--- config.mk ---
export PLATFORM = ihp-sg13g2
export DESIGN_NAME = decoder_mc_flat
export DESIGN_NICKNAME = d
export VERILOG_FILES = /design/src/rtl/decoder_mc_if.sv /design/src/rtl/decoder_mc.sv /design/src/flat_wrapper.sv
export SDC_FILE = /design/constraint.sdc
export NUM_CORES = 1
export LEC_CHECK = 0
export ABC_AREA = 1
export BUFFER_PORTS_ARGS = -buffer_cell sg13g2_buf_2
export CAP_MARGIN = 30
export CORE_AREA = 18 18 81 84
export DETAILED_ROUTE_END_ITERATION = 8
export DIE_AREA = 0 0 99 102
export GPL_TIMING_DRIVEN = 0
export SLEW_MARGIN = 30
export SYNTH_ARGS = -nofsm -noshare
export SYNTH_HDL_FRONTEND = slang
export SYNTH_SLANG_ARGS = --single-unit
--- constraint.sdc ---
create_clock -name clock -period 1.65 [get_ports clock]
set_input_delay 0.33 -clock clock [delete_from_list [all_inputs] [get_ports clock]]
set_output_delay 0.33 -clock clock [all_outputs]
set_load 0.005 [all_outputs]
--- src/rtl/decoder_mc_if.sv ---
// Instruction/control bundle between fetch, decoder and datapath.
// master = fetch side (drives instruction), slave = decoder.
interface decoder_mc_if;
    logic [31:0] instruction;
    logic [3:0]  AluOp;
    logic        regw;
    logic [2:0]  imm;
    logic [1:0]  writesel;
    logic        asel;
    logic        ramR;
    logic        ramW;
    logic [1:0]  pcsel;
    logic        pc_en;
    logic        busy;
    logic        illegal;

    modport master (
        output instruction,
        input  AluOp, regw, imm, writesel, asel, ramR, ramW, pcsel, pc_en, busy, illegal
    );
    modport slave (
        input  instruction,
        output AluOp, regw, imm, writesel, asel, ramR, ramW, pcsel, pc_en, busy, illegal
    );
endinterface

--- src/rtl/decoder_mc.sv ---
// Multi-cycle RV32I control decoder; loads stall the PC for LOAD_LAT cycles.
// Optional ILLEGAL_TRAP_EN: unlisted opcodes trap and set a sticky illegal flag.
module decoder_mc #(
    parameter int unsigned LOAD_LAT = 1
) (
    input  logic         clock,
    input  logic         reset,
    decoder_mc_if.slave  bus
);
    localparam int unsigned CW = $clog2(LOAD_LAT + 1);

    localparam logic [6:0] OpR     = 7'b0110011;
    localparam logic [6:0] OpIAlu  = 7'b0010011;
    localparam logic [6:0] OpLoad  = 7'b0000011;
    localparam logic [6:0] OpStore = 7'b0100011;
    localparam logic [6:0] OpLui   = 7'b0110111;
    localparam logic [6:0] OpAuipc = 7'b0010111;
    localparam logic [6:0] OpJalr  = 7'b1100111;
    localparam logic [6:0] OpBr    = 7'b1100011;
    localparam logic [6:0] OpJal   = 7'b1101111;

    typedef struct packed {
        logic [3:0] aluop;
        logic       regw;
        logic [2:0] imm;
        logic [1:0] writesel;
        logic       asel;
        logic       ramr;
        logic       ramw;
        logic [1:0] pcsel;
    } ctrl_t;

    localparam ctrl_t LoadCtrl = '{aluop: 4'b0000, regw: 1'b0, imm: 3'b001, writesel: 2'b01,
                                   asel: 1'b0, ramr: 1'b1, ramw: 1'b0, pcsel: 2'b00};

    typedef enum logic [1:0] {
        StExec,
        StLwait
`ifdef ILLEGAL_TRAP_EN
        , StTrap
`endif
    } state_e;

    state_e        state_q, state_d;
    logic [CW-1:0] cnt_q, cnt_d;

    logic [6:0] opcode;
    logic [2:0] funct3;
    logic       f7b5;
    ctrl_t      dec, ctrl;
    logic       is_load, is_known;
    logic       pc_en, busy;

    assign opcode = bus.instruction[6:0];
    assign funct3 = bus.instruction[14:12];
    assign f7b5   = bus.instruction[30];

    logic unused_instr;
    assign unused_instr = ^{bus.instruction[31], bus.instruction[29:15], bus.instruction[11:7]};

    always_comb begin
        dec      = '0;
        is_load  = 1'b0;
        is_known = 1'b1;
        case (opcode)
            OpR: begin
                dec.aluop = {funct3, f7b5};
                dec.regw  = 1'b1;
            end
            OpIAlu: begin
                dec.regw = 1'b1;
                // Only shifts carry funct7[5] (srai vs srli).
                if (funct3 == 3'b001 || funct3 == 3'b101) begin
                    dec.aluop = {funct3, f7b5};
                    dec.imm   = 3'b010;
                end else begin
                    dec.aluop = {funct3, 1'b0};
                    dec.imm   = 3'b001;
                end
            end
            OpLoad: begin
                dec     = LoadCtrl;
                is_load = 1'b1;
            end
            OpStore: begin
                dec.imm  = 3'b011;
                dec.ramw = 1'b1;
            end
            OpLui: begin
                dec.imm  = 3'b100;
                dec.regw = 1'b1;
            end
            OpAuipc: begin
                dec.imm  = 3'b100;
                dec.asel = 1'b1;
                dec.regw = 1'b1;
            end
            OpJalr: begin
                dec.imm      = 3'b001;
                dec.pcsel    = 2'b01;
                dec.regw     = 1'b1;
                dec.writesel = 2'b10;
            end
            OpBr: begin
                dec.imm   = 3'b101;
                dec.pcsel = 2'b10;
                dec.aluop = {funct3, 1'b0};
            end
            OpJal: begin
                dec.imm      = 3'b110;
                dec.pcsel    = 2'b11;
                dec.regw     = 1'b1;
                dec.writesel = 2'b10;
            end
            default: is_known = 1'b0;
        endcase
    end

    // State register
`ifdef ILLEGAL_TRAP_EN
    logic illegal_q, illegal_d;
`endif
    always_ff @(posedge clock) begin
        if (reset) begin
            state_q   <= StExec;
            cnt_q     <= '0;
`ifdef ILLEGAL_TRAP_EN
            illegal_q <= 1'b0;
`endif
        end else begin
            state_q   <= state_d;
            cnt_q     <= cnt_d;
`ifdef ILLEGAL_TRAP_EN
            illegal_q <= illegal_d;
`endif
        end
    end

    // Next-state logic
    always_comb begin
        state_d   = state_q;
        cnt_d     = cnt_q;
`ifdef ILLEGAL_TRAP_EN
        illegal_d = illegal_q;
`endif
        case (state_q)
            StExec: begin
                if (is_load) begin
                    state_d = StLwait;
                    cnt_d   = CW'(LOAD_LAT - 1);
                end
`ifdef ILLEGAL_TRAP_EN
                else if (!is_known) begin
                    state_d   = StTrap;
                    illegal_d = 1'b1;
                end
`endif
            end
            StLwait: begin
                if (cnt_q != '0) cnt_d = cnt_q - CW'(1);
                else             state_d = StExec;
            end
`ifdef ILLEGAL_TRAP_EN
            StTrap: state_d = StTrap;
`endif
            default: state_d = StExec;
        endcase
    end

    // Output logic; reset forces every output low.
    always_comb begin
        ctrl  = '0;
        pc_en = 1'b0;
        busy  = 1'b0;
        if (!reset) begin
            case (state_q)
                StExec: begin
                    ctrl  = dec;
                    busy  = is_load;
`ifdef ILLEGAL_TRAP_EN
                    pc_en = !is_load && is_known;
`else
                    pc_en = !is_load;
`endif
                end
                StLwait: begin
                    ctrl      = LoadCtrl;
                    ctrl.regw = (cnt_q == '0);
                    pc_en     = (cnt_q == '0);
                    busy      = 1'b1;
                end
                default: ;
            endcase
        end
    end

`ifdef ILLEGAL_TRAP_EN
    assign bus.illegal = illegal_q & ~reset;
`else
    logic unused_known;
    assign unused_known = is_known;
    assign bus.illegal  = 1'b0;
`endif

    assign bus.AluOp    = ctrl.aluop;
    assign bus.regw     = ctrl.regw;
    assign bus.imm      = ctrl.imm;
    assign bus.writesel = ctrl.writesel;
    assign bus.asel     = ctrl.asel;
    assign bus.ramR     = ctrl.ramr;
    assign bus.ramW     = ctrl.ramw;
    assign bus.pcsel    = ctrl.pcsel;
    assign bus.pc_en    = pc_en;
    assign bus.busy     = busy;
endmodule

--- src/flat_wrapper.sv ---
// flat-port wrapper written by rule: the top's interface ports become plain ports
module decoder_mc_flat 
#(
    parameter int unsigned LOAD_LAT = 1
)
  (clock, reset, bus_instruction, bus_AluOp, bus_regw, bus_imm, bus_writesel, bus_asel, bus_ramR, bus_ramW, bus_pcsel, bus_pc_en, bus_busy, bus_illegal);
  decoder_mc_if bus_i ();
  input  logic clock;
  input  logic reset;
  input wire logic [$bits(bus_i.instruction)-1:0] bus_instruction;
  output wire logic [$bits(bus_i.AluOp)-1:0] bus_AluOp;
  output wire logic [$bits(bus_i.regw)-1:0] bus_regw;
  output wire logic [$bits(bus_i.imm)-1:0] bus_imm;
  output wire logic [$bits(bus_i.writesel)-1:0] bus_writesel;
  output wire logic [$bits(bus_i.asel)-1:0] bus_asel;
  output wire logic [$bits(bus_i.ramR)-1:0] bus_ramR;
  output wire logic [$bits(bus_i.ramW)-1:0] bus_ramW;
  output wire logic [$bits(bus_i.pcsel)-1:0] bus_pcsel;
  output wire logic [$bits(bus_i.pc_en)-1:0] bus_pc_en;
  output wire logic [$bits(bus_i.busy)-1:0] bus_busy;
  output wire logic [$bits(bus_i.illegal)-1:0] bus_illegal;
  assign bus_i.instruction = bus_instruction;
  assign bus_AluOp = bus_i.AluOp;
  assign bus_regw = bus_i.regw;
  assign bus_imm = bus_i.imm;
  assign bus_writesel = bus_i.writesel;
  assign bus_asel = bus_i.asel;
  assign bus_ramR = bus_i.ramR;
  assign bus_ramW = bus_i.ramW;
  assign bus_pcsel = bus_i.pcsel;
  assign bus_pc_en = bus_i.pc_en;
  assign bus_busy = bus_i.busy;
  assign bus_illegal = bus_i.illegal;
  decoder_mc #(.LOAD_LAT(LOAD_LAT)) u_core (.clock(clock), .reset(reset), .bus(bus_i));
endmodule
==> flow_metrics.py, run 1 <==
metrics = {
    "global_routing": {
        "grt_pass1_wl_um": 2940,
        "grt_max_degree": 8,
        "overflow": 0,
        "track_usage_pct": 2.52,
        "antenna_found_initial": 0,
        "grt_pass1_vias": 488,
    },
    "floorplanning": {
        "start_util_pct": 15.9,
        "coreArea_um2": 4010,
        "die_h_um": 102,
        "die_x_um": 99,
        "rows": 17,
        "ios": 52,
        "taps": 0,
        "dieArea_um2": 10100,
    },
    "routing": {
        "drc": 0,
        "wl_per_cell_um": 18.2,
        "wl_um": 1850,
        "num_vias": 448,
        "via_per_inst": 4.39,
        "ant_nets": 0,
        "first_pass_iters": 2,
        "drtIter0Drc": 35,
    },
    "finish": {
        "regMostFlops": "u_core.state_q",
        "drive_above_1_share_pct": 42.2,
        "multiInputGateArea_um2": 461,
        "seq_area_um2": 49.0,
        "fillCellCount": 312,
        "fin_nets": 138,
        "reg_top3": "u_core.state_q: 1 flops",
        "area_growth_pct": 41.3,
        "largest_register_ffs": 1,
        "diodes": 0,
        "fin_area_um2": 900,
    },
    "power_and_ir_drop": {
        "power_leader": "combinational cells",
        "p_int_w": 0.0000501,
        "p_per_area_nw_per_um2": 79.2,
        "static-leakage-power_nw": 195,
        "comb_power_w": 0.0000378,
        "p_seq_share_pct": 46.7,
        "ir_drop_uv": 590,
        "p_sw_share_pct": 29.4,
        "p_seq_w": 0.0000332,
        "p_sw_w": 0.0000210,
        "combPwrFrac_pct": 53.1,
    },
    "setup_path": {
        "start_kind": "primary input",
        "criticalPathCategory": "primary input to output port",
        "cp_max_fo": 5,
        "cp.required_ns": 1.32,
        "cp.arrival_ns": 1.01,
        "end_kind": "output port",
    },
    "synthesis": {
        "syn-num-nets": 107,
        "yosys.area.top_type_share_pct": 14.8,
        "ys_seq_elements": 1,
        "syn_avg_cell_area_um2": 8.72,
        "syn-cell-area_um2": 637,
        "syn_inst": 73,
        "synth_warnings": 1,
        "synth_area_leader_cell": "nor2_1",
        "yosysUniqueCellTypes": 16,
        "synthTopCellsByArea": "nor2_1 (15%), nand3_1 (14%), nand2_2 (12%), nand2_1 (11%), inv_1 (8.5%)",
        "yosysSeqAreaShare_pct": 7.69,
    },
    "run_status": {
        "outcome": "finished, final reports clean",
    },
    "sta": {
        "period_share_pct": 81.1,
        "finalWorstSetupSlack_ns": 0.312,
        "finClkSkew_ns": 0,
        "final_max_slew_viol_count": 0,
        "setup-tns-final_ns": 0,
        "max_freq_ghz": 0.747,
        "layout_min_cycle_time_ns": 1.34,
        "rsz0062_at_grt": "no",
        "drv_fanout": 0,
        "hold_viol_final": 0,
        "relSlewSlack_pct": 94.1,
        "setup_violations": 0,
        "worst_slew_pin_slew_ns": 0.147,
    },
    "flow_run": {
        "cap_viol_max_count": 0,
    },
    "clock_tree": {
        "clk_latency_ns": 0,
        "postCtsSetupBuffers": 0,
        "cts_resized": 0,
        "clkTransAtPathRegs_ns": 0,
        "cts_hold_buf": 0,
    },
    "place": {
        "routabilityCongestion": 0.489,
        "place_ws_ns": 0.306,
        "place.port_buffers": 29,
        "dp_hpwl_um": 1690,
        "placed_cell_area_um2": 900,
    },
    "min_path": {
        "hp-class": "flip-flop to flip-flop",
    },
}
==> logic make-up (layout without fill, tap and decap cells) <==
| family | Yosys count | count (layout) | synth area share (%) |
|---|---|---|---|
| AO/OA/AOI/OAI | 2 | 2 | 2.85 |
| other | 2 | 2 | 2.28 |
| buffers and inverters | 17 | 46 | 17.7 |
| flip-flops | 1 | 1 | 7.69 |
| AND/OR/NAND/NOR | 51 | 51 | 69.5 |
==> worst paths after layout <==
path / start / to / slack (ns) / depth (start not counted)
worst max-delay path: bus_instruction[3] / bus_writesel[0] / 0.31 / 8
worst min-delay path: u_core.state_q[0] / u_core.state_q[0] / 0.45 / 3
worst max register to register: u_core.state_q[0] / u_core.state_q[0] / 1.01 / 3
worst min register to register: u_core.state_q[0] / u_core.state_q[0] / 0.45 / 3
==> cell usage after synthesis <==
cell type / number
nor2b_1: 3
a21oi_1: 2
nand2_1: 10
tiehi: 1
tielo: 1
nor2b_2: 1
nand3_1: 10
inv_2: 1
inv_4: 2
nor2_2: 3
buf_1: 4
nor2_1: 13
inv_1: 10
nor3_1: 4
dfrbpq_1: 1
nand2_2: 7
==> worst max-delay path, cell delays in order <==
cell,delay [ns]
buf_2,0.08
inv_4,0.03
nand2_2,0.05
nor2_2,0.13
nand2_2,0.11
a21oi_1,0.12
buf_1,0.09
buf_2,0.07
==> layout make-up <==
cell class | instances | area share (%)
buffer | 4 | 3.23
tie | 2 | 1.61
inverter | 13 | 9.27
multi-input combinational | 53 | 51.2
sequential | 1 | 5.44
timing repair buffer | 29 | 29.2
==> power groups by stage <==
stage / Clock [W] / Sequential [W] / Combinational, W
floorplan: 0 / 0.0000332 / 0.0000182
global placement: 0 / 0.0000332 / 0.0000377
detailed placement: 0 / 0.0000333 / 0.0000381
CTS: 0 / 0.0000333 / 0.0000382
global route: 0 / 0.0000332 / 0.0000431
==> cell usage in the layout (no fill, tap or decap), types with 2 or more instances in the layout <==
master / n
nor3_1: 4
a21oi_1: 2
inv_1: 10
inv_4: 2
buf_1: 4
nand2_1: 10
nor2_1: 13
nor2b_1: 3
nand2_2: 7
nand3_1: 10
buf_2: 29
nor2_2: 3
==> stage by stage <==
step,util [%],instances,hold WS (ns),power [W]
detailed placement,22.4,102,0.449,0.0000713
global placement,22.4,102,0.453,0.0000709
global route,22.4,102,0.517,0.0000763
finish,22.4,102,0.448,0.0000712
CTS,22.4,102,0.449,0.0000715
floorplan,-,73,0.393,0.0000514
==> metal layers <==
layer / wire, um / share of wire [%] / up-vias / track usage (%)
Metal5: 0 / 0 / - / 0
Metal3: 860 / 46 / 0 / 3.94
Metal1: - / - / 275 / -
Metal2: 994 / 54 / 173 / 6.39
Metal4: 0 / 0 / 0 / 0
Power figures use the tool's default switching activity.
==> inputs of run 2 (changes only) <==
Clock period 1.65 ns to 1.1 ns, I/O delays scaled along.
==> flow_metrics.py, run 2 (synthesis gave the netlist of run 1 again) <==
metrics = {
    "floorplanning": {
        "start_util_pct": 15.9,
        "rows": 17,
        "taps": 0,
        "die_h_um": 102,
        "coreArea_um2": 4010,
        "dieArea_um2": 10100,
        "die_x_um": 99,
        "ios": 52,
    },
    "power_and_ir_drop": {
        "comb_power_w": 0.0000910,
        "total_power_w": 0.000141,
        "combPwrFrac_pct": 64.5,
        "static-leakage-power_nw": 182,
        "p_seq_share_pct": 35.4,
        "p_per_area_nw_per_um2": 122,
        "p_sw_share_pct": 26.2,
        "p_sw_w": 0.0000369,
        "ir_drop_uv": 1280,
        "p_int_w": 0.000104,
        "power_leader": "combinational cells",
        "p_seq_w": 0.0000499,
    },
    "sta": {
        "drv_fanout": 0,
        "finClkSkew_ns": 0,
        "period_share_pct": 99.6,
        "final_max_slew_viol_count": 0,
        "layout_min_cycle_time_ns": 1.10,
        "finalWorstSetupSlack_ns": 0.00478,
        "rsz0062_at_grt": "yes",
        "worst_slew_pin_slew_ns": 0.158,
        "relSlewSlack_pct": 93.7,
        "hold_viol_final": 0,
        "max_freq_ghz": 0.913,
        "setup_violations": 0,
    },
    "global_routing": {
        "metal2_usage_pct": 6.49,
        "metal4_usage_pct": 0,
        "grt_pass1_vias": 502,
        "grt_max_degree": 8,
        "antenna_found_initial": 0,
        "overflow": 0,
        "grt_pass1_wl_um": 2980,
        "grt_use_metal3_pct": 3.94,
        "track_usage_pct": 2.54,
        "busiest_layer": "Metal2",
    },
    "routing": {
        "route.metal4.wl_um": 25,
        "drc": 0,
        "num_vias": 507,
        "wl_um": 2070,
        "via_per_inst": 4.53,
        "wl_metal3_um": 899,
        "wl_per_cell_um": 18.5,
        "ant_nets": 0,
        "metal2_length_um": 1140,
        "first_pass_iters": 4,
        "drtIter0Drc": 34,
    },
    "finish": {
        "most-common-layout-cells": "buf_2 (23), buf_1 (13), nand3_1 (10), nor2_1 (10)",
        "diodes": 0,
        "mostFrequentLayoutCell": "buf_2",
        "area_growth_pct": 81.2,
        "drive_above_1_share_pct": 44.6,
        "layout.cells.non_filler": 112,
        "largest_register_ffs": 1,
        "fillCellCount": 309,
        "reg_top3": "u_core.state_q: 1 flops",
        "fin_nets": 148,
        "regMostFlops": "u_core.state_q",
    },
    "min_path": {
        "hp-class": "flip-flop to flip-flop",
    },
    "setup_path": {
        "start_kind": "primary input",
        "slowest_delay_ns": 0.10,
        "crit_path_frequent_cell": "nand2_2",
        "criticalPathCategory": "primary input to output port",
        "cp.required_ns": 0.88,
        "cp.arrival_ns": 0.88,
        "cp_max_fo": 4,
        "critical_path.slowest_cell": "buf_1",
        "end_kind": "output port",
        "path_cells": "buf_8, inv_4, nand2_2, nor2_2, buf_1, nand2_2, nand2_2, nand3_1, inv_1, buf_2",
    },
    "place": {
        "place_inst": 102,
        "place_ws_ns": -0.0238,
        "dp_hpwl_um": 1690,
        "routabilityCongestion": 0.489,
        "place.port_buffers": 29,
    },
    "clock_tree": {
        "cts_hold_buf": 0,
        "clkTransAtPathRegs_ns": 0,
        "clk_latency_ns": 0,
    },
    "flow_run": {
        "cap_viol_max_count": 0,
    },
    "run_status": {
        "outcome": "finished, final reports clean",
    },
}
run 2: path summary, 6_finish.rpt:
kind | startpoint | endpoint | slack, ns | depth (start not counted)
max reg2reg | u_core.state_q[0] | u_core.state_q[0] | 0.50 | 3
min | u_core.state_q[0] | u_core.state_q[0] | 0.41 | 3
max | bus_instruction[3] | bus_AluOp[2] | 0.005 | 10
min reg2reg | u_core.state_q[0] | u_core.state_q[0] | 0.41 | 3
run 2: metal layers:
metal	up-vias	share of wire, %
Metal4	0	1.2
Metal3	5	43
Metal1	297	-
Metal2	205	55
Metal5	-	0
run 2: what timing repair did:
item                                    4_1_cts  5_1_grt
endpoints found under the setup margin        2       13
resized for setup                             1       18
pin swaps                                     2       12
setup buffers                                 3        7
run 2: layout make-up:
type | instances | area (um^2) | area share (%)
repair buffers | 39 | 483 | 41.8
multi-input cells | 53 | 483 | 41.8
inverters | 13 | 96.2 | 8.33
tie cells | 2 | 14.5 | 1.26
plain buffers | 4 | 29.0 | 2.52
flip-flops and latches | 1 | 49.0 | 4.25
run 2: power by group through the flow:
stage	clock network, W	registers, W	logic, W
global placement	0	0.0000499	0.0000565
floorplan	0	0.0000499	0.0000273
detailed placement	0	0.0000499	0.0000571
global route	0	0.0000499	0.0000988
CTS	0	0.0000499	0.0000608
run 2: metrics by stage:
stage / instance area, um^2 / hold slack (ns) / util, % / TNS, ns
final: 1150 / 0.407 / 28.8 / 0
after global routing: 1150 / 0.463 / 28.8 / -0.477
after CTS: 936 / 0.449 / 23.3 / 0
after detailed placement: 900 / 0.449 / 22.4 / -0.0473
after global placement: 900 / 0.453 / 22.4 / -0.0292
after floorplan: 637 / 0.354 / - / 0
run 2: critical path, delay by kind of cell:
| family | cells | cell delay (ns) |
|---|---|---|
| buffers and inverters | 5 | 0.30 |
| AND/OR/NAND/NOR | 5 | 0.35 |
==> inputs of run 3 (changes only) <==
Settings changed: BUFFER_PORTS_ARGS -buffer_cell sg13g2_buf_2 to -buffer_cell sg13g2_buf_4, SETUP_SLACK_MARGIN from default to 0.05.
==> flow_metrics.py, run 3 (synthesis gave the netlist of run 1 again) <==
metrics = {
    "min_path": {
        "min_path_cells": 3,
        "hold_path_end": "u_core.state_q[0]",
        "hold_start": "u_core.state_q[0]",
        "hp-class": "flip-flop to flip-flop",
    },
    "finish": {
        "largest_register_ffs": 1,
        "area_growth_pct": 113,
        "reg_top3": "u_core.state_q: 1 flops",
        "most-common-layout-cells": "buf_4 (18), buf_1 (16), nand3_1 (10), nand2_1 (10), nor2_1 (10)",
        "mostFrequentLayoutCell": "buf_4",
        "diodes": 0,
        "drive_above_1_share_pct": 44.8,
        "regMostFlops": "u_core.state_q",
        "fillCellCount": 293,
        "fin_nets": 152,
        "post-route-util_pct": 33.8,
    },
    "routing": {
        "via_per_inst": 4.70,
        "drc": 0,
        "num_vias": 545,
        "wl_per_cell_um": 19.0,
        "drtIter0Drc": 33,
        "route.metal4.wl_um": 36,
        "metal2_length_um": 1260,
        "wl_um": 2210,
        "ant_nets": 0,
        "first_pass_iters": 4,
        "wl_metal3_um": 911,
    },
    "floorplanning": {
        "taps": 0,
        "dieArea_um2": 10100,
        "coreArea_um2": 4010,
        "ios": 52,
        "rows": 17,
        "die_x_um": 99,
        "start_util_pct": 15.9,
        "die_h_um": 102,
    },
    "setup_path": {
        "cp.required_ns": 0.88,
        "r2r_end": "u_core.state_q[0]",
        "cp.arrival_ns": 0.89,
        "ff2ff_setup_slack_ns": 0.44,
        "reg2reg_depth": 3,
        "start_kind": "primary input",
        "worst_r2r_startpoint": "u_core.state_q[0]",
        "criticalPathCategory": "primary input to output port",
        "end_kind": "output port",
        "cp_max_fo": 4,
    },
    "power_and_ir_drop": {
        "p_int_w": 0.000110,
        "p_seq_w": 0.0000499,
        "p_sw_share_pct": 26.0,
        "p_seq_share_pct": 33.4,
        "comb_power_w": 0.0000992,
        "total_power_w": 0.000149,
        "p_per_area_nw_per_um2": 110,
        "static-leakage-power_nw": 176,
        "power_leader": "combinational cells",
        "p_sw_w": 0.0000389,
        "ir_drop_uv": 792,
        "combPwrFrac_pct": 66.5,
    },
    "place": {
        "place.port_buffers": 29,
        "place_ws_ns": -0.0380,
        "dp_hpwl_um": 1740,
        "routabilityCongestion": 0.491,
    },
    "sta": {
        "drv_fanout": 0,
        "relSlewSlack_pct": 94.1,
        "rsz0062_at_grt": "yes",
        "worst_slew_pin_slew_ns": 0.147,
        "whs_ns": 0.470,
        "hold_viol_final": 0,
        "final_max_slew_viol_count": 0,
        "finalWorstSetupSlack_ns": -0.0133,
        "layout_min_cycle_time_ns": 1.11,
        "setup_violations": 2,
        "period_share_pct": 101,
        "finClkSkew_ns": 0,
        "max_freq_ghz": 0.898,
    },
    "clock_tree": {
        "clkTransAtPathRegs_ns": 0,
        "clk_latency_ns": 0,
        "cts_hold_buf": 0,
    },
    "global_routing": {
        "antenna_found_initial": 0,
        "track_usage_pct": 2.88,
        "overflow": 0,
        "grt_pass1_wl_um": 3360,
        "grt_max_degree": 8,
        "grt_pass1_vias": 507,
    },
    "run_status": {
        "outcome": "finished, violations left",
        "violations": "negative setup slack",
    },
    "flow_run": {
        "cap_viol_max_count": 0,
    },
}
==> run 3: cell types whose count changed in the layout (fill, tap and decap cells not counted), moves of 3 or more <==
cell,previous run,this run
buf_2,23,2
buf_4,0,18
buf_8,5,9
buf_1,13,16
==> run 3: how the worst max path moves through the flow <==
stage | startpoint | to | depth (start not counted)
2_1_floorplan | bus_instruction[0] | bus_ramR | 5
3_3_place_gp | bus_instruction[0] | bus_ramR | 7
3_5_place_dp | bus_instruction[0] | bus_writesel[0] | 7
4_1_cts | bus_instruction[2] | bus_AluOp[1] | 10
5_1_grt | bus_instruction[1] | bus_imm[0] | 9
6_report | bus_instruction[2] | bus_AluOp[3] | 10
==> run 3: what timing repair did <==
action / CTS / global route
pin swaps: 6 / 6
setup buffers: 6 / 8
resized for setup: 10 / 15
setup endpoints to repair: 12 / 15
==> run 3: power by group through the flow <==
stage | clock network (W) | registers, W | logic, W
floorplan | 0 | 0.0000499 | 0.0000273
global placement | 0 | 0.0000499 | 0.0000678
detailed placement | 0 | 0.0000499 | 0.0000687
CTS | 0 | 0.0000499 | 0.0000874
global route | 0 | 0.0000499 | 0.000107
==> run 3: through the flow <==
stage          cells  setup TNS [ns]  instance area (um^2)
4_1_cts          108               0                  1210
6_report         116         -0.0220                  1360
2_1_floorplan     73               0                   637
3_3_place_gp     102         -0.0502                  1060
5_1_grt          116          -0.706                  1360
3_5_place_dp     102         -0.0745                  1060
==> run 3: final cells by class <==
cell class	count	area, um^2	area share, %
repair buffers	43	666	49.1
tie cells	2	14.5	1.07
inverters	13	103	7.62
flip-flops and latches	1	49.0	3.61
plain buffers	4	32.7	2.41
multi-input cells	53	492	36.2
==> run 3: critical path: stages <==
cell and delay (ns):
buf_16 0.06, inv_8 0.02, nand2_2 0.05, nor2_2 0.10, buf_1 0.10, nand2_2 0.07
nand2_2 0.06, nand3_1 0.08, inv_1 0.06, buf_8 0.08
==> run 3: per-layer routing <==
metal | track usage, % | share of wire (%)
Metal2 | 7.66 | 57
Metal3 | 4.20 | 41
Metal4 | 0 | 1.6
Metal5 | 0 | 0
